$ cat src/rtl/pipe_pkg.sv
// Shared MIPS pipeline definitions: opcode/funct constants, the NOP word,
// and the per-lane ID/EX payload record held by each pipeline lane.
package pipe_pkg;

    localparam logic [5:0]  SPECIAL = 6'b000000;
    localparam logic [5:0]  MOVZ    = 6'b001010;
    localparam logic [5:0]  MOVN    = 6'b001011;
    localparam logic [31:0] NOP     = 32'h0000_0000;

    // Storage width of the payload record; lanes narrower than this use the low bits.
    localparam int PAYLOAD_DW = 32;
    localparam int PAYLOAD_AW = 5;

    typedef struct packed {
        logic                  valid;
        logic [PAYLOAD_DW-1:0] ir;
        logic [PAYLOAD_DW-1:0] pc4;
        logic [PAYLOAD_DW-1:0] rs;
        logic [PAYLOAD_DW-1:0] rt;
        logic [PAYLOAD_DW-1:0] ext;
        logic [PAYLOAD_DW-1:0] wb_data;
        logic [PAYLOAD_AW-1:0] a3;
        logic                  reg_write;
        logic                  mem_write;
    } id_ex_payload_t;

    // True when the instruction word is a movz/movn.
    function automatic logic is_cmov(input logic [31:0] ir);
        return (ir[31:26] == SPECIAL) && ((ir[5:0] == MOVZ) || (ir[5:0] == MOVN));
    endfunction

endpackage

$ cat src/rtl/id_ex_pipe_reg_if.sv
// ID->EX bundle: D-stage payload and stage controls in, EX-stage copies and
// statistics out. master = ID side, slave = the pipeline register.
interface id_ex_pipe_reg_if #(
    parameter int LANES = 1,
    parameter int DW    = 32,
    parameter int AW    = 5,
    parameter int CNT_W = 16
);
    logic                  hold_e;
    logic                  flush_e;
    logic [LANES*DW-1:0]   ir_d;
    logic [LANES*DW-1:0]   pc4_d;
    logic [LANES*DW-1:0]   pc8_d;
    logic [LANES*DW-1:0]   rs_d;
    logic [LANES*DW-1:0]   rt_d;
    logic [LANES*DW-1:0]   ext_d;
    logic [LANES*AW-1:0]   a3_d;
    logic [LANES-1:0]      reg_write_d;
    logic [LANES-1:0]      mem_write_d;
    logic [LANES-1:0]      cmov_d;
    logic [LANES-1:0]      cond_d;

    logic [LANES-1:0]      valid_e;
    logic [LANES*DW-1:0]   ir_e;
    logic [LANES*DW-1:0]   pc4_e;
    logic [LANES*DW-1:0]   rs_e;
    logic [LANES*DW-1:0]   rt_e;
    logic [LANES*DW-1:0]   ext_e;
    logic [LANES*DW-1:0]   wb_data_e;
    logic [LANES*AW-1:0]   a3_e;
    logic [LANES-1:0]      reg_write_e;
    logic [LANES-1:0]      mem_write_e;
    logic [CNT_W-1:0]      bubble_cnt;
    logic [CNT_W-1:0]      hold_cnt;

    modport master (
        output hold_e, flush_e, ir_d, pc4_d, pc8_d, rs_d, rt_d, ext_d, a3_d,
               reg_write_d, mem_write_d, cmov_d, cond_d,
        input  valid_e, ir_e, pc4_e, rs_e, rt_e, ext_e, wb_data_e, a3_e,
               reg_write_e, mem_write_e, bubble_cnt, hold_cnt
    );

    modport slave (
        input  hold_e, flush_e, ir_d, pc4_d, pc8_d, rs_d, rt_d, ext_d, a3_d,
               reg_write_d, mem_write_d, cmov_d, cond_d,
        output valid_e, ir_e, pc4_e, rs_e, rt_e, ext_e, wb_data_e, a3_e,
               reg_write_e, mem_write_e, bubble_cnt, hold_cnt
    );
endinterface

$ cat src/rtl/id_ex_lane.sv
// One ID->EX issue slot: flush beats hold beats load. A not-taken conditional
// move stays a valid instruction but loses its register write.
module id_ex_lane
    import pipe_pkg::*;
#(
    parameter int DW      = 32,
    parameter int AW      = 5,
    parameter bit CMOV_EN = 1'b1
) (
    input  logic          clk,
    input  logic          reset,
    input  logic          hold_i,
    input  logic          flush_i,
    input  logic [DW-1:0] ir_i,
    input  logic [DW-1:0] pc4_i,
    input  logic [DW-1:0] pc8_i,
    input  logic [DW-1:0] rs_i,
    input  logic [DW-1:0] rt_i,
    input  logic [DW-1:0] ext_i,
    input  logic [AW-1:0] a3_i,
    input  logic          reg_write_i,
    input  logic          mem_write_i,
    input  logic          cmov_i,
    input  logic          cond_i,
    output logic          valid_o,
    output logic [DW-1:0] ir_o,
    output logic [DW-1:0] pc4_o,
    output logic [DW-1:0] rs_o,
    output logic [DW-1:0] rt_o,
    output logic [DW-1:0] ext_o,
    output logic [DW-1:0] wb_data_o,
    output logic [AW-1:0] a3_o,
    output logic          reg_write_o,
    output logic          mem_write_o
);

    id_ex_payload_t payload_d;
    id_ex_payload_t payload_q;
    logic           cmov_take;
    logic           cmov_kill;

    // Next lane contents: bubble, frozen copy, or freshly decoded instruction.
    always_comb begin
        cmov_take = CMOV_EN && cmov_i && cond_i;
        cmov_kill = CMOV_EN && cmov_i && !cond_i;
        payload_d = payload_q;
        if (flush_i) begin
            payload_d    = '0;
            payload_d.ir = NOP;
        end else if (hold_i) begin
            payload_d = payload_q;
        end else begin
            payload_d.valid     = 1'b1;
            payload_d.ir        = PAYLOAD_DW'(ir_i);
            payload_d.pc4       = PAYLOAD_DW'(pc4_i);
            payload_d.rs        = PAYLOAD_DW'(rs_i);
            payload_d.rt        = PAYLOAD_DW'(rt_i);
            payload_d.ext       = PAYLOAD_DW'(ext_i);
            payload_d.wb_data   = cmov_take ? PAYLOAD_DW'(rs_i) : PAYLOAD_DW'(pc8_i);
            payload_d.a3        = cmov_kill ? '0 : PAYLOAD_AW'(a3_i);
            payload_d.reg_write = cmov_kill ? 1'b0 : reg_write_i;
            payload_d.mem_write = mem_write_i;
        end
    end

    // Lane register, cleared asynchronously.
    always_ff @(posedge clk or posedge reset) begin
        if (reset) begin
            payload_q <= '0;
        end else begin
            payload_q <= payload_d;
        end
    end

    assign valid_o     = payload_q.valid;
    assign ir_o        = payload_q.ir[DW-1:0];
    assign pc4_o       = payload_q.pc4[DW-1:0];
    assign rs_o        = payload_q.rs[DW-1:0];
    assign rt_o        = payload_q.rt[DW-1:0];
    assign ext_o       = payload_q.ext[DW-1:0];
    assign wb_data_o   = payload_q.wb_data[DW-1:0];
    assign a3_o        = payload_q.a3[AW-1:0];
    assign reg_write_o = payload_q.reg_write;
    assign mem_write_o = payload_q.mem_write;

endmodule

$ cat src/rtl/id_ex_pipe_reg.sv
// ID->EX pipeline register, LANES issue slots wide, with saturating
// bubble/hold statistics for the perf/debug readout.
module id_ex_pipe_reg
    import pipe_pkg::*;
#(
    parameter int LANES   = 1,
    parameter int DW      = 32,
    parameter int AW      = 5,
    parameter bit CMOV_EN = 1'b1,
    parameter int CNT_W   = 16
) (
    input  logic              clk,
    input  logic              reset,
    id_ex_pipe_reg_if.slave   bus
);

    logic [LANES-1:0]    valid_s;
    logic [LANES*DW-1:0] ir_s;
    logic [LANES*DW-1:0] pc4_s;
    logic [LANES*DW-1:0] rs_s;
    logic [LANES*DW-1:0] rt_s;
    logic [LANES*DW-1:0] ext_s;
    logic [LANES*DW-1:0] wb_data_s;
    logic [LANES*AW-1:0] a3_s;
    logic [LANES-1:0]    reg_write_s;
    logic [LANES-1:0]    mem_write_s;
    logic [CNT_W-1:0]    bubble_cnt_d;
    logic [CNT_W-1:0]    bubble_cnt_q;
    logic [CNT_W-1:0]    hold_cnt_d;
    logic [CNT_W-1:0]    hold_cnt_q;

    for (genvar g = 0; g < LANES; g++) begin : g_lane
        id_ex_lane #(.DW(DW), .AW(AW), .CMOV_EN(CMOV_EN)) u_lane (
            .clk         (clk),
            .reset       (reset),
            .hold_i      (bus.hold_e),
            .flush_i     (bus.flush_e),
            .ir_i        (bus.ir_d[g*DW +: DW]),
            .pc4_i       (bus.pc4_d[g*DW +: DW]),
            .pc8_i       (bus.pc8_d[g*DW +: DW]),
            .rs_i        (bus.rs_d[g*DW +: DW]),
            .rt_i        (bus.rt_d[g*DW +: DW]),
            .ext_i       (bus.ext_d[g*DW +: DW]),
            .a3_i        (bus.a3_d[g*AW +: AW]),
            .reg_write_i (bus.reg_write_d[g]),
            .mem_write_i (bus.mem_write_d[g]),
            .cmov_i      (bus.cmov_d[g]),
            .cond_i      (bus.cond_d[g]),
            .valid_o     (valid_s[g]),
            .ir_o        (ir_s[g*DW +: DW]),
            .pc4_o       (pc4_s[g*DW +: DW]),
            .rs_o        (rs_s[g*DW +: DW]),
            .rt_o        (rt_s[g*DW +: DW]),
            .ext_o       (ext_s[g*DW +: DW]),
            .wb_data_o   (wb_data_s[g*DW +: DW]),
            .a3_o        (a3_s[g*AW +: AW]),
            .reg_write_o (reg_write_s[g]),
            .mem_write_o (mem_write_s[g])
        );
    end

    // Statistics: a flush counts as a bubble even when hold is also set; both saturate.
    always_comb begin
        bubble_cnt_d = bubble_cnt_q;
        hold_cnt_d   = hold_cnt_q;
        if (bus.flush_e) begin
            if (bubble_cnt_q != '1) begin
                bubble_cnt_d = bubble_cnt_q + CNT_W'(1);
            end else begin
                bubble_cnt_d = bubble_cnt_q;
            end
        end else if (bus.hold_e) begin
            if (hold_cnt_q != '1) begin
                hold_cnt_d = hold_cnt_q + CNT_W'(1);
            end else begin
                hold_cnt_d = hold_cnt_q;
            end
        end else begin
            bubble_cnt_d = bubble_cnt_q;
            hold_cnt_d   = hold_cnt_q;
        end
    end

    // Statistics registers; only reset clears them.
    always_ff @(posedge clk or posedge reset) begin
        if (reset) begin
            bubble_cnt_q <= '0;
            hold_cnt_q   <= '0;
        end else begin
            bubble_cnt_q <= bubble_cnt_d;
            hold_cnt_q   <= hold_cnt_d;
        end
    end

    assign bus.valid_e     = valid_s;
    assign bus.ir_e        = ir_s;
    assign bus.pc4_e       = pc4_s;
    assign bus.rs_e        = rs_s;
    assign bus.rt_e        = rt_s;
    assign bus.ext_e       = ext_s;
    assign bus.wb_data_e   = wb_data_s;
    assign bus.a3_e        = a3_s;
    assign bus.reg_write_e = reg_write_s;
    assign bus.mem_write_e = mem_write_s;
    assign bus.bubble_cnt  = bubble_cnt_q;
    assign bus.hold_cnt    = hold_cnt_q;

endmodule

$ cat src/flat_wrapper.sv
// flat-port wrapper written by rule: the top's interface ports become plain ports
module id_ex_pipe_reg_flat import pipe_pkg::*;
#(
    parameter int LANES   = 1,
    parameter int DW      = 32,
    parameter int AW      = 5,
    parameter bit CMOV_EN = 1'b1,
    parameter int CNT_W   = 16
)
  (clk, reset, bus_hold_e, bus_flush_e, bus_ir_d, bus_pc4_d, bus_pc8_d, bus_rs_d, bus_rt_d, bus_ext_d, bus_a3_d, bus_reg_write_d, bus_mem_write_d, bus_cmov_d, bus_cond_d, bus_valid_e, bus_ir_e, bus_pc4_e, bus_rs_e, bus_rt_e, bus_ext_e, bus_wb_data_e, bus_a3_e, bus_reg_write_e, bus_mem_write_e, bus_bubble_cnt, bus_hold_cnt);
  id_ex_pipe_reg_if #(.LANES(LANES), .DW(DW), .AW(AW), .CNT_W(CNT_W)) bus_i ();
  input  logic clk;
  input  logic reset;
  input wire logic [$bits(bus_i.hold_e)-1:0] bus_hold_e;
  input wire logic [$bits(bus_i.flush_e)-1:0] bus_flush_e;
  input wire logic [$bits(bus_i.ir_d)-1:0] bus_ir_d;
  input wire logic [$bits(bus_i.pc4_d)-1:0] bus_pc4_d;
  input wire logic [$bits(bus_i.pc8_d)-1:0] bus_pc8_d;
  input wire logic [$bits(bus_i.rs_d)-1:0] bus_rs_d;
  input wire logic [$bits(bus_i.rt_d)-1:0] bus_rt_d;
  input wire logic [$bits(bus_i.ext_d)-1:0] bus_ext_d;
  input wire logic [$bits(bus_i.a3_d)-1:0] bus_a3_d;
  input wire logic [$bits(bus_i.reg_write_d)-1:0] bus_reg_write_d;
  input wire logic [$bits(bus_i.mem_write_d)-1:0] bus_mem_write_d;
  input wire logic [$bits(bus_i.cmov_d)-1:0] bus_cmov_d;
  input wire logic [$bits(bus_i.cond_d)-1:0] bus_cond_d;
  output wire logic [$bits(bus_i.valid_e)-1:0] bus_valid_e;
  output wire logic [$bits(bus_i.ir_e)-1:0] bus_ir_e;
  output wire logic [$bits(bus_i.pc4_e)-1:0] bus_pc4_e;
  output wire logic [$bits(bus_i.rs_e)-1:0] bus_rs_e;
  output wire logic [$bits(bus_i.rt_e)-1:0] bus_rt_e;
  output wire logic [$bits(bus_i.ext_e)-1:0] bus_ext_e;
  output wire logic [$bits(bus_i.wb_data_e)-1:0] bus_wb_data_e;
  output wire logic [$bits(bus_i.a3_e)-1:0] bus_a3_e;
  output wire logic [$bits(bus_i.reg_write_e)-1:0] bus_reg_write_e;
  output wire logic [$bits(bus_i.mem_write_e)-1:0] bus_mem_write_e;
  output wire logic [$bits(bus_i.bubble_cnt)-1:0] bus_bubble_cnt;
  output wire logic [$bits(bus_i.hold_cnt)-1:0] bus_hold_cnt;
  assign bus_i.hold_e = bus_hold_e;
  assign bus_i.flush_e = bus_flush_e;
  assign bus_i.ir_d = bus_ir_d;
  assign bus_i.pc4_d = bus_pc4_d;
  assign bus_i.pc8_d = bus_pc8_d;
  assign bus_i.rs_d = bus_rs_d;
  assign bus_i.rt_d = bus_rt_d;
  assign bus_i.ext_d = bus_ext_d;
  assign bus_i.a3_d = bus_a3_d;
  assign bus_i.reg_write_d = bus_reg_write_d;
  assign bus_i.mem_write_d = bus_mem_write_d;
  assign bus_i.cmov_d = bus_cmov_d;
  assign bus_i.cond_d = bus_cond_d;
  assign bus_valid_e = bus_i.valid_e;
  assign bus_ir_e = bus_i.ir_e;
  assign bus_pc4_e = bus_i.pc4_e;
  assign bus_rs_e = bus_i.rs_e;
  assign bus_rt_e = bus_i.rt_e;
  assign bus_ext_e = bus_i.ext_e;
  assign bus_wb_data_e = bus_i.wb_data_e;
  assign bus_a3_e = bus_i.a3_e;
  assign bus_reg_write_e = bus_i.reg_write_e;
  assign bus_mem_write_e = bus_i.mem_write_e;
  assign bus_bubble_cnt = bus_i.bubble_cnt;
  assign bus_hold_cnt = bus_i.hold_cnt;
  id_ex_pipe_reg #(.LANES(LANES), .DW(DW), .AW(AW), .CMOV_EN(CMOV_EN), .CNT_W(CNT_W)) u_core (.clk(clk), .reset(reset), .bus(bus_i));
endmodule
$ cat config.mk
export PLATFORM = asap7
export DESIGN_NAME = id_ex_pipe_reg_flat
export DESIGN_NICKNAME = d
export VERILOG_FILES = /design/src/rtl/pipe_pkg.sv /design/src/rtl/id_ex_pipe_reg_if.sv /design/src/rtl/id_ex_lane.sv /design/src/rtl/id_ex_pipe_reg.sv /design/src/flat_wrapper.sv
export SDC_FILE = /design/constraint.sdc
export NUM_CORES = 1
export LEC_CHECK = 0
export BUFFER_PORTS_ARGS = -buffer_cell BUFx4_ASAP7_75t_R
export CAP_MARGIN = 15
export CORE_UTILIZATION = 50
export CORNER = BC
export DETAILED_ROUTE_END_ITERATION = 12
export MAX_ROUTING_LAYER = M5
export PLACE_DENSITY = 0.79
export SYNTH_ARGS = -nofsm -noshare
export SYNTH_HDL_FRONTEND = slang
export SYNTH_SLANG_ARGS = --single-unit
$ cat constraint.sdc
# times in ps, capacitances in fF
create_clock -name clk -period 840 [get_ports clk]
set_input_delay 84 -clock clk [delete_from_list [all_inputs] [get_ports clk]]
set_output_delay 84 -clock clk [all_outputs]
set_load 2 [all_outputs]
# Word level (Yosys, flattened, before mapping)
# Cells that the tools add are included.
word_totals:
  output_inout_bits: 232
  elab_cells: 28
  inputBits: 205
  reg_bits: 232
classes:
  reduce_logical: 5
  n_addsub: 2
  n_eq_ne: 3
  n_mux: 5
  bitwise: 1
op_table:
  columns: ["op", "count"]
  rows:
  - ["200-bit 2-to-1 mux", 2]
  - ["16-bit by 1-bit adder with 16-bit output, second input constant", 2]
  - ["32-bit 2-to-1 mux", 1]
  - ["16-bit != test, second input constant", 2]
  - ["5-bit 2-to-1 mux", 1]
  - ["3-bit AND reduction", 1]
  - ["1-bit logical AND", 2]
  - ["2-bit by 1-bit != test with 1-bit output, second input constant", 1]
  - ["2-bit AND reduction", 1]
  - ["1-bit logical NOT", 1]
  - ["1-bit 2-to-1 mux", 1]
  - ["1-bit NOT", 1]

# Depth between registers and ports, before layout
# Gate-level depths: netlist of run 1.
logic_depth:
  ltp_word: 5
  depth_mapped: 6
  depth_no_buf: 4

# Hierarchy
# From an unflattened synthesis of run 1, not the netlist that was laid out.
unflattened:
  hier_cells: 1224
  area_unflattened_um2: 170.324
by_module_without_submodules:
  columns: ["module", "instances", "area_per_inst_um2", "cells_per_inst", "seq_area_each_um2"]
  rows:
  - ["id_ex_lane", 1, 146.223, 1065, 75.816]
  - ["id_ex_pipe_reg", 1, 24.101, 159, 12.131]

# Least setup slack after synthesis of run 1
# No wires, ideal clock.
synth_path:
  path_type: "input-to-reg"
  start: "input bus_flush_e"
  end: "register u_core.hold_cnt_q[1] (netlist: u_core.bus.hold_cnt[1])"
  path_buffers: 2
  path_stages: 6
  setup_ps: 14.7
  path_slack_ps: 622.6
  required_ps: 825.3
  t_arrival_ps: 202.7
  cell_sequence: "BUFx2 INVx2 AND2x2 BUFx2 AND3x1 XNOR2x2"
synth_between:
  elab_chain_len: 2
synth_rtl:
  columns: ["item", "line", "text"]
  rows:
  - ["from (decl)", "flat_wrapper.sv:15", "input wire logic [$bits(bus_i.flush_e)-1:0] bus_flush_e;"]
  - ["1-bit NOT (no line)", null, null]
  - ["3-bit AND reduction (no line)", null, null]
  - ["to (signal assigned)", "id_ex_pipe_reg.sv:91", "hold_cnt_q <= hold_cnt_d;"]
  - ["to (decl)", "id_ex_pipe_reg.sv:30", "logic [CNT_W-1:0] hold_cnt_q;"]
# No other way between the ends.
# A chain may end at the register's enable or synchronous reset.

# Worst setup path in the final report of run 1
layout_path:
  start: "input bus_hold_e"
  end: "register u_core.hold_cnt_q[13] (netlist: u_core.bus.hold_cnt[13])"
layout_between:
  elab_chain_len: 1
layout_rtl:
  columns: ["item", "line", "text"]
  rows:
  - ["from (decl)", "flat_wrapper.sv:14", "input wire logic [$bits(bus_i.hold_e)-1:0] bus_hold_e;"]
  - ["3-bit AND reduction (no line)", null, null]
# No other way between the ends.

==> key figures, run 1 <==
Routing
  – DR WL M4: 587 µm
  – Wire length on M2: 1.51 mm
  – DR WL/cell: 2.17 µm
  – Total number of vias: 13004
  – Routed wire length: 4.35 mm
  – Post-route DRC: 0
  – DRT Pass-1 Iters: 6
  – DRT iter0 DRCs: 275
  – M3 wire length: 1.94 mm
  – Avg Vias per Cell: 6.48
  – Post-route ant nets: 0

Floorplanning
  – Die area: 413 µm²
  – Chip Height: 20.3 µm
  – Starting Density: 50.8%
  – Die width: 20.3 µm
  – Core box area: 330 µm²
  – Row cnt: 67
  – IO Count: 437

Timing
  – Hold Fails Final Rpt: 0
  – Slew of the pin with the lowest slew margin: 330 ps
  – RSZ-0062 raised after global routing: false
  – Worst clock skew: 3.00 ps
  – Min Clock Period, post-route: 390 ps
  – Slew headroom: -3.11%
  – Tcrit/Tclk final: 46.4%
  – F_max: 2.56 GHz
  – Count of final setup violators: 0
  – Slew Limit Fails: 31
  – Setup TNS: 0 ps
  – PnR worst setup slack: 450 ps

Clock network
  – Root buf cell: BUFx4
  – H-tree depth: 1
  – TritonCTS buffer count: 27
  – Max Root-Sink Buffers: 3
  – Reg clk slew, reported paths: 12 ps
  – Hold_buf cts: 0
  – Count of cells resized by post-cts repair: 0
  – Sink Count: 232
  – Skew-Pair Late Insertion Delay: 72 ps
  – CTS tree: built
  – Postcts setup bufs: 0

Layout
  – Nets: 2062
  – Antenna cells: 0
  – Area Overhead vs Synth: 36.4%
  – Share of cells above drive strength 1: 45.1%
  – Post-Layout Cell Count: 2008

GRT
  – Largest net degree at the start of global routing: 120
  – First-pass GRT wire length: 6.57 mm
  – Total grt overflow: 0
  – All-Layer GR Usage: 16.2%
  – Number of global-route vias before repair: 12070

Worst setup path
  – CP max FO: 108
  – Sequence of cells on the critical path: BUFx4 -> INVx3 -> BUFx16f -> OR3x1 -> OR4x1 -> XNOR2x2
  – Slowest-stage cell, CP: INVx3
  – WP data arrival: 446 ps
  – Crit start category: input pin
  – Setup CP Type: input pin to flop
  – CP max stage delay: 81 ps
  – Reg2Reg Setup Slack: 636 ps
  – CP delay by family, top: buffers and inverters
  – Worst path bufs/invs: 3
  – Worst setup EP type: flop
  – WP data required: 896 ps

Status
  – Failing checks: max-slew violations
  – Status: finished with violations

Run
  – Max_cap viols: 0

Power and ir drop
  – Total power: 1.04 mW
  – Lkg Pwr: 121 nW
  – Pwr Density: 4540 nW/µm²
  – Max IR drop VDD: 1.70 mV

Placement
  – Port Buffers: 436
  – Placed cell count: 1962
  – Hpwl dp: 3.16 mm
  – Post-place setup slack: 446 ps
  – GPL Wtd Cong: 0.640

Yosys
  – Syn_area_per_cell: 0.136 µm²
  – Sequential area share after synthesis: 52.4%
  – Synthesized netlist cell count: 1230
  – Async SR Flop Fraction: 100%
  – Yosys top cell area share: 52.4%
  – YS warnings: 1
  – Synth area leaders: DFFASRHQNx1, AND2x2, AO21x1
  – Yosys cell types: 27
  – Ys flop type: DFFASRHQNx1
  – Post-Syn Area: 168 µm²
  – Synth Register Bits: 232
  – Leading area contributor after synthesis: DFFASRHQNx1
  – Most frequent cell after synthesis: AND2x2
  – Synth cell count leaders: AND2x2, INVx1, DFFASRHQNx1

Min path
  – Hold WC Path Type: input pin to flop
per-layer routing:
layer	share of wire, %	global-route usage [%]
M4	13	4.61
M6	0	-
M2	35	28.7
M7	0	-
M5	7.3	4.80
M3	45	23.5
worst register-to-register path, stage by stage (launching register included):
cell	delay [ps]
DFFASRHQNx1	54
OR4x1	53
OR3x1	35
OA211x2	28
XNOR2x2	22
layout by cell type, fill, tap and decap left out, drive strengths merged, types with 3 or more instances in the layout:
master and count:
BUF 488, OA21 9, OAI21 4, NAND2 8, DFFASRHQN 232, AND2 325, NOR2 9, AND3 35
XNOR2 17, AO21 193, OR4 17, INV 237, NOR3 3, TIEHI 232, OR3 12, OR2 6
AO22 32, AO32 6
final timing paths:
| kind | startpoint | depth (start not counted) | endpoint |
|---|---|---|---|
| hold / removal | bus_a3_d[4] | 2 | u_core.g_lane[0].u_lane.a3_o[4] |
| setup / recovery | bus_hold_e | 6 | u_core.bus.hold_cnt[13] |
| min in group asynchronous | reset | 2 | u_core.g_lane[0].u_lane.a3_o[0] |
| hold reg to reg | u_core.bus.hold_cnt[15] | 1 | u_core.bus.hold_cnt[15] |
| max in group asynchronous | reset | 3 | u_core.g_lane[0].u_lane.wb_data_o[8] |
| setup reg to reg | u_core.bus.bubble_cnt[1] | 4 | u_core.bus.bubble_cnt[2] |
stage by stage:
stage	cell area (µm²)	hold WS [ps]	utilization, %
CTS	229	27.3	69.3
detailed placement	222	40.1	67.1
global route	229	25.3	69.3
global placement	221	39.6	67.0
finish	229	29.8	69.3
floorplan	178	37.9	-
layout make-up:
| class | count | area, µm² |
|---|---|---|
| Clock buffer | 46 | 7.13 |
| Tap cell | 134 | 3.91 |
| Inverter | 237 | 10.5 |
| Fill cell | 1780 | 101 |
| Tie cell | 232 | 10.1 |
| Multi-Input combinational cell | 685 | 63.8 |
| Sequential cell | 232 | 87.9 |
| Timing Repair Buffer | 442 | 45.3 |
state kept, by name, indices dropped and copies added (netlist names):
register / flops
u_core.bus.bubble_cnt: 16
u_core.bus.hold_cnt: 16
u_core.g_lane.u_lane.a3_o: 5
u_core.g_lane.u_lane.ext_o: 32
u_core.g_lane.u_lane.ir_o: 32
u_core.g_lane.u_lane.mem_write_o: 1
u_core.g_lane.u_lane.pc4_o: 32
u_core.g_lane.u_lane.reg_write_o: 1
u_core.g_lane.u_lane.rs_o: 32
u_core.g_lane.u_lane.rt_o: 32
u_core.g_lane.u_lane.valid_o: 1
u_core.g_lane.u_lane.wb_data_o: 32
power breakdown:
| group | switching (mW) | leakage (nW) | internal (mW) | total (mW) |
|---|---|---|---|---|
| combinational | 0.137 | 90.1 | 0.174 | 0.311 |
| clock | 0.146 | 6.06 | 0.213 | 0.360 |
| sequential | 0.0276 | 25.1 | 0.340 | 0.367 |
| total | 0.311 | 121 | 0.727 | 1.04 |
cell families (layout without fill, tap and decap cells):
kind of cell,after synthesis,count (layout),share of synthesized area [%]
other,1,232,0.0261
DFF,232,232,52.4
xor gates and xnor gates,17,17,1.67
buffers and inverters,312,725,9.49
and+or+nand+nor,420,420,22.3
AOI/OAI and AO/OA,248,248,14.1
(Power assumes the default switching activity.)
==> run 2, diff against run 1 <==
CORE_UTILIZATION = 47   (was 50)
PLACE_DENSITY = 0.78   (was 0.79)
clock period = 340 ps   (was 840 ps; I/O delays follow)
==> key figures, run 2 (synthesized netlist as in run 1, its figures left out) <==
Worst setup path
  – CP max FO: 9 (was 108)
  – Critical R2R Launch: u_core.bus.bubble_cnt[1] (unchanged)
  – Crit path to: u_core.bus.bubble_cnt[2] (was u_core.bus.hold_cnt[13])
  – Crit start category: flop (was input pin)
  – Worst setup EP type: flop (unchanged)
  – Setup CP Type: flop to flop (was input pin to flop)
  – WP data arrival: 267 ps (was 446 ps)
  – Worst reg2reg path endpoint: u_core.bus.bubble_cnt[2] (unchanged)
  – WP data required: 400 ps (was 896 ps)
  – Worst reg-to-reg path cell count: 4 (unchanged)
  – Worst Setup SP: u_core.bus.bubble_cnt[1] (was bus_hold_e)
  – Reg2Reg Setup Slack: 133 ps (was 636 ps)

Layout
  – Post-route cell area: 260 µm² (was 229 µm²)
  – Most common cell after layout, fill and taps aside: BUFx4 (unchanged)
  – Most frequent cells in the layout: BUFx4, BUFx2, AND2x2, INVx1 (was BUFx4, AND2x2, INVx1, DFFASRHQNx1, TIEHIx1)
  – Share of cells above drive strength 1: 55.4% (was 45.1%)
  – Antenna cells: 0 (unchanged)
  – Area Overhead vs Synth: 55.3% (was 36.4%)
  – Nets: 2492 (was 2062)

Timing
  – RSZ-0062 raised after global routing: false (unchanged)
  – Count of final setup violators: 0 (unchanged)
  – Slew headroom: 34.1% (was -3.11%)
  – Min Clock Period, post-route: 207 ps
  – F_max: 4.84 GHz
  – Worst clock skew: 5.76 ps (was 3.00 ps)
  – Hold Fails Final Rpt: 1 (was 0)
  – Tcrit/Tclk final: 60.8%
  – Slew of the pin with the lowest slew margin: 211 ps (was 330 ps)
  – PnR worst setup slack: 133 ps (was 450 ps)
  – Setup TNS: 0 ps (unchanged)
  – Hold_ws: -2.75 ps (was 29.8 ps)
  – Slew Limit Fails: 0 (was 31)

Routing
  – Avg Vias per Cell: 6.40 (was 6.48)
  – DR WL M4: 757 µm (was 587 µm)
  – DR WL/cell: 2.14 µm (was 2.17 µm)
  – Post-route ant nets: 0 (unchanged)
  – Post-route DRC: 0 (unchanged)
  – Total number of vias: 15647 (was 13004)
  – Wire length on M2: 1.59 mm (was 1.51 mm)
  – Routed wire length: 5.23 mm (was 4.35 mm)
  – M3 wire length: 2.62 mm (was 1.94 mm)
  – DRT Pass-1 Iters: 4 (was 6)
  – DRT iter0 DRCs: 271 (was 275)

Clock network
  – TritonCTS buffer count: 27 (unchanged)
  – Root buf cell: BUFx4 (unchanged)
  – CTS tree: built (unchanged)
  – H-tree depth: 1 (unchanged)
  – Skew-Pair Late Insertion Delay: 75 ps (was 72 ps)
  – Count of cells resized by post-cts repair: 0 (unchanged)
  – Max Root-Sink Buffers: 3 (unchanged)
  – Sink Count: 232 (unchanged)
  – Reg clk slew, reported paths: 12 ps (about the same)
  – Postcts setup bufs: 0 (unchanged)

Power and ir drop
  – Sw Pwr: 0.816 mW (was 0.311 mW)
  – Combinational Power Share: 33.0% (was 30.0%)
  – Total power: 2.69 mW (was 1.04 mW)
  – Pwr Density: 10300 nW/µm² (was 4540 nW/µm²)
  – Clock Power Share: 33.1% (was 34.6%)
  – Seq pwr share: 33.9% (was 35.4%)
  – Max IR drop VDD: 3.96 mV (was 1.70 mV)
  – Lkg Pwr: 140 nW (was 121 nW)
  – P_int: 1.87 mW (was 0.727 mW)
  – Sw Ratio: 30.4% (was 30.0%)

Floorplanning
  – Die area: 436 µm² (was 413 µm²)
  – Row cnt: 69 (was 67)
  – Core box area: 351 µm² (was 330 µm²)
  – Die width: 20.9 µm (was 20.3 µm)
  – Starting Density: 47.8% (was 50.8%)
  – IO Count: 437 (unchanged)
  – Chip Height: 20.9 µm (was 20.3 µm)

GRT
  – All-Layer GR Usage: 17.6% (was 16.2%)
  – First-pass GRT wire length: 7.62 mm (was 6.57 mm)
  – Number of global-route vias before repair: 14473 (was 12070)
  – Largest net degree at the start of global routing: 104 (was 120)
  – Total grt overflow: 0 (unchanged)

Placement
  – Hpwl dp: 3.18 mm (was 3.16 mm)
  – Post-place setup slack: 110 ps (was 446 ps)
  – GPL Wtd Cong: 0.630 (was 0.640)
  – Placed cell area: 223 µm² (was 222 µm²)
  – Port Buffers: 436 (unchanged)

Status
  – Failing checks: negative hold slack (was max-slew violations)
  – Status: finished with violations (unchanged)

Min path
  – Hold WC Path Type: input pin to async pin (was input pin to flop)

Run
  – Max_cap viols: 0 (unchanged)
## run 2: power by group through the flow
stage                     Combinational [mW]  Clock [mW]  Sequential, mW
after floorplan                        0.467           0           0.916
after global placement                 0.759           0           0.921
after detailed placement               0.763           0           0.923
after CTS                              0.862       0.894           0.908
after global routing                   0.920       0.930           0.914
final                                  0.888       0.889           0.909
## run 2: critical path, cell delays in order, from the launching register on
cell,delay (ps)
DFFASRHQNx1,53
OR4x1,52
OR3x1,35
OA211x2,28
XNOR2x2,22
## run 2: layout make-up
cell class	count	area [µm²]
Tie cell	232	10.1
Timing Repair Buffer	872	76.9
Inverter	237	10.5
Multi-Input combinational cell	685	63.8
Clock inverter	1	0.0729
Clock buffer	48	7.12
Sequential cell	232	87.9
Fill cell	1488	90.7
Tap cell	138	4.02
## run 2: per-stage QoR
stage,instances,util (%),hold slack (ps)
global route,2445,74.2,-2.08
floorplan,1461,-,37.9
global placement,1975,63.4,39.7
detailed placement,1975,63.4,39.7
CTS,2390,73.0,0.00104
finish,2445,74.2,-2.75
## run 2: worst min-delay path by stage
| stage | startpoint | endpoint | slack, ps | depth (start not counted) |
|---|---|---|---|---|
| after floorplan | u_core.bus.hold_cnt[15] | u_core.bus.hold_cnt[15] | 38 | 1 |
| after global placement | u_core.bus.hold_cnt[15] | u_core.bus.hold_cnt[15] | 40 | 1 |
| after detailed placement | u_core.bus.bubble_cnt[15] | u_core.bus.bubble_cnt[15] | 40 | 1 |
| after CTS | bus_ext_d[28] | u_core.g_lane[0].u_lane.ext_o[28] | 0.001 | 4 |
| after global routing | bus_ext_d[20] | u_core.g_lane[0].u_lane.ext_o[20] | -2 | 4 |
| final | reset | u_core.g_lane[0].u_lane.wb_data_o[1] | -3 | 3 |
## run 2: what timing repair did
| item | in CTS | in global routing |
|---|---|---|
| endpoints found under the setup margin | 0 | 0 |
| hold endpoints to repair | 237 | 55 |
| hold buffers | 366 | 55 |
## run 2: layer usage
metal / global-route usage (%) / up-vias / share of wire, %
M6: - / 0 / 0
M2: 28.9 / 8274 / 30
M5: 3.84 / 0 / 5.2
M1: - / 5662 / -
M7: - / - / 0
M4: 4.91 / 295 / 14
M3: 28.4 / 1416 / 50
==> run 3, diff against run 2 <==
clock period = 170 ps   (was 340 ps; I/O delays follow)
==> key figures, run 3 (synthesized netlist as in run 1, its figures left out) <==
Worst setup path
  – Reg2Reg Setup Slack: -15 ps (was 133 ps)
  – CP max FO: 7 (was 9)
  – Worst Setup SP: u_core.bus.bubble_cnt[0] (was u_core.bus.bubble_cnt[1])
  – WP data arrival: 244 ps (was 267 ps)
  – Worst setup EP type: flop (unchanged)
  – Crit path to: u_core.bus.bubble_cnt[13] (was u_core.bus.bubble_cnt[2])
  – Setup CP Type: flop to flop (unchanged)
  – Worst reg-to-reg path cell count: 5 (was 4)
  – WP data required: 229 ps (was 400 ps)
  – Critical R2R Launch: u_core.bus.bubble_cnt[0] (was u_core.bus.bubble_cnt[1])
  – Worst reg2reg path endpoint: u_core.bus.bubble_cnt[13] (was u_core.bus.bubble_cnt[2])
  – Crit start category: flop (unchanged)

Clock network
  – Sink Count: 232 (unchanged)
  – H-tree depth: 1 (unchanged)
  – Skew-Pair Late Insertion Delay: 74 ps (was 75 ps)
  – Reg clk slew, reported paths: 13 ps (was 12 ps)
  – Root buf cell: BUFx4 (unchanged)
  – TritonCTS buffer count: 27 (unchanged)
  – CTS tree: built (unchanged)
  – Max Root-Sink Buffers: 3 (unchanged)

Floorplanning
  – IO Count: 437 (unchanged)
  – Die area: 436 µm² (unchanged)
  – Core box area: 351 µm² (unchanged)
  – Chip Height: 20.9 µm (unchanged)
  – Row cnt: 69 (unchanged)
  – Starting Density: 47.8% (unchanged)
  – Die width: 20.9 µm (unchanged)

Layout
  – Post-route cell area: 290 µm² (was 260 µm²)
  – Antenna cells: 0 (unchanged)
  – Most common cell after layout, fill and taps aside: BUFx2 (was BUFx4)
  – Most frequent cells in the layout: BUFx2, BUFx4, AND2x2, DFFASRHQNx1, TIEHIx1 (was BUFx4, BUFx2, AND2x2, INVx1)
  – Area Overhead vs Synth: 72.9% (was 55.3%)
  – Share of cells above drive strength 1: 62.3% (was 55.4%)
  – Nets: 2823 (was 2492)
  – Fill cell count: 1101 (was 1488)

Routing
  – Post-route ant nets: 0 (unchanged)
  – Wire length on M2: 1.75 mm (was 1.59 mm)
  – DR WL M4: 985 µm (was 757 µm)
  – Routed wire length: 6.44 mm (was 5.23 mm)
  – Post-route DRC: 0 (unchanged)
  – DR WL/cell: 2.32 µm (was 2.14 µm)
  – DRT iter0 DRCs: 346 (was 271)
  – M3 wire length: 3.35 mm (was 2.62 mm)
  – Total number of vias: 17965 (was 15647)
  – DRT Pass-1 Iters: 6 (was 4)
  – Avg Vias per Cell: 6.48 (was 6.40)

Placement
  – Post-place setup slack: -5.69 ps (was 110 ps)
  – Hpwl dp: 3.38 mm (was 3.18 mm)
  – Placed cell area: 230 µm² (was 223 µm²)
  – Port Buffers: 436 (unchanged)
  – GPL Wtd Cong: 0.635 (was 0.630)

GRT
  – First-pass GRT wire length: 8.20 mm (was 7.62 mm)
  – Total grt overflow: 0 (unchanged)
  – Number of global-route vias before repair: 15449 (was 14473)
  – Largest net degree at the start of global routing: 79 (was 104)
  – All-Layer GR Usage: 19.2% (was 17.6%)

Min path
  – Hold Crit Start: bus_pc8_d[24]
  – Hold WC Path Type: input pin to flop (was input pin to async pin)

Timing
  – Slew headroom: 62.2% (was 34.1%)
  – Hold Fails Final Rpt: 0 (was 1)
  – Min Clock Period, post-route: 185 ps (was 207 ps)
  – RSZ-0062 raised after global routing: true (was false)
  – Count of final setup violators: 51 (was 0)
  – F_max: 5.42 GHz (was 4.84 GHz)
  – Slew Limit Fails: 0 (unchanged)
  – Worst clock skew: 3.41 ps (was 5.76 ps)
  – Slew of the pin with the lowest slew margin: 121 ps (was 211 ps)
  – PnR worst setup slack: -14.5 ps (was 133 ps)
  – Tcrit/Tclk final: 109% (was 60.8%)

Status
  – Failing checks: negative setup slack (was negative hold slack)
  – Status: finished with violations (unchanged)

Power and ir drop
  – Lkg Pwr: 164 nW (was 140 nW)
  – Max IR drop VDD: 8.57 mV (was 3.96 mV)
  – Total power: 6.08 mW (was 2.69 mW)
  – Pwr Density: 21000 nW/µm² (was 10300 nW/µm²)

Run
  – Max_cap viols: 0 (unchanged)
==> run 3: changes by cell type in the layout (fill, tap and decap cells not counted), sizes merged <==
cell / before / now
BUF: 920 / 1248
==> run 3: critical path, cell delays in order (launching register included) <==
cell         delay (ps)
DFFASRHQNx1          47
OR4x1                34
BUFx6f               18
OR2x6                21
OR5x1                37
XNOR2x1              11
==> run 3: repair_timing <==
| action | 4_1_cts | 5_1_grt |
|---|---|---|
| resized for setup | 99 | 20 |
| pin swaps | 14 | 14 |
| hold buffers | 425 | 207 |
| setup buffers | 33 | 20 |
| endpoints found under the hold margin | 267 | 73 |
| setup endpoints to repair | 48 | 66 |
==> run 3: worst min-delay path by stage <==
| stage | depth (start not counted) | end | slack [ps] |
|---|---|---|---|
| finish | 5 | u_core.g_lane[0].u_lane.wb_data_o[24] | 3 |
| global route | 5 | u_core.g_lane[0].u_lane.wb_data_o[24] | 0.06 |
| CTS | 3 | u_core.g_lane[0].u_lane.rt_o[10] | -28 |
| detailed placement | 2 | u_core.g_lane[0].u_lane.a3_o[2] | 39 |
| global placement | 2 | u_core.g_lane[0].u_lane.a3_o[2] | 39 |
| floorplan | 1 | u_core.g_lane[0].u_lane.a3_o[0] | 22 |
==> run 3: layout make-up <==
cell class | count | area (µm²) | area share [%]
multi-input cells | 685 | 64.2 | 22.1
well taps | 138 | 4.02 | 1.39
tie cells | 232 | 10.1 | 3.50
clock inverters | 1 | 0.0729 | 0.0251
inverters | 237 | 11.1 | 3.83
clock buffers | 45 | 6.79 | 2.34
repair buffers | 1203 | 106 | 36.4
flip-flops and latches | 232 | 87.9 | 30.3
==> run 3: stage by stage <==
stage | std cells | TNS [ps] | hold WS (ps) | util (%)
final | 2773 | -283 | 3.13 | 82.6
after global routing | 2773 | -535 | 0.0570 | 82.6
after CTS | 2546 | -142 | -27.8 | 77.6
after detailed placement | 2042 | -27.6 | 38.8 | 65.5
after global placement | 2042 | -10.2 | 38.6 | 65.5
after floorplan | 1461 | -95.9 | 21.6 | -
==> run 3: where the power goes <==
group	leakage [nW]	internal, mW	total (mW)	switching (mW)
combinational	133	1.51	2.56	1.05
sequential	25.1	1.68	1.77	0.0982
clock	5.77	0.999	1.75	0.753
==> run 3: routing by layer <==
layer  part of all wire (%)  global-route usage, %
M3                       52                   31.6
M5                      5.5                   4.50
M7                        0                      -
M2                       27                   30.9
M6                        0                      -
M4                       15                   4.77
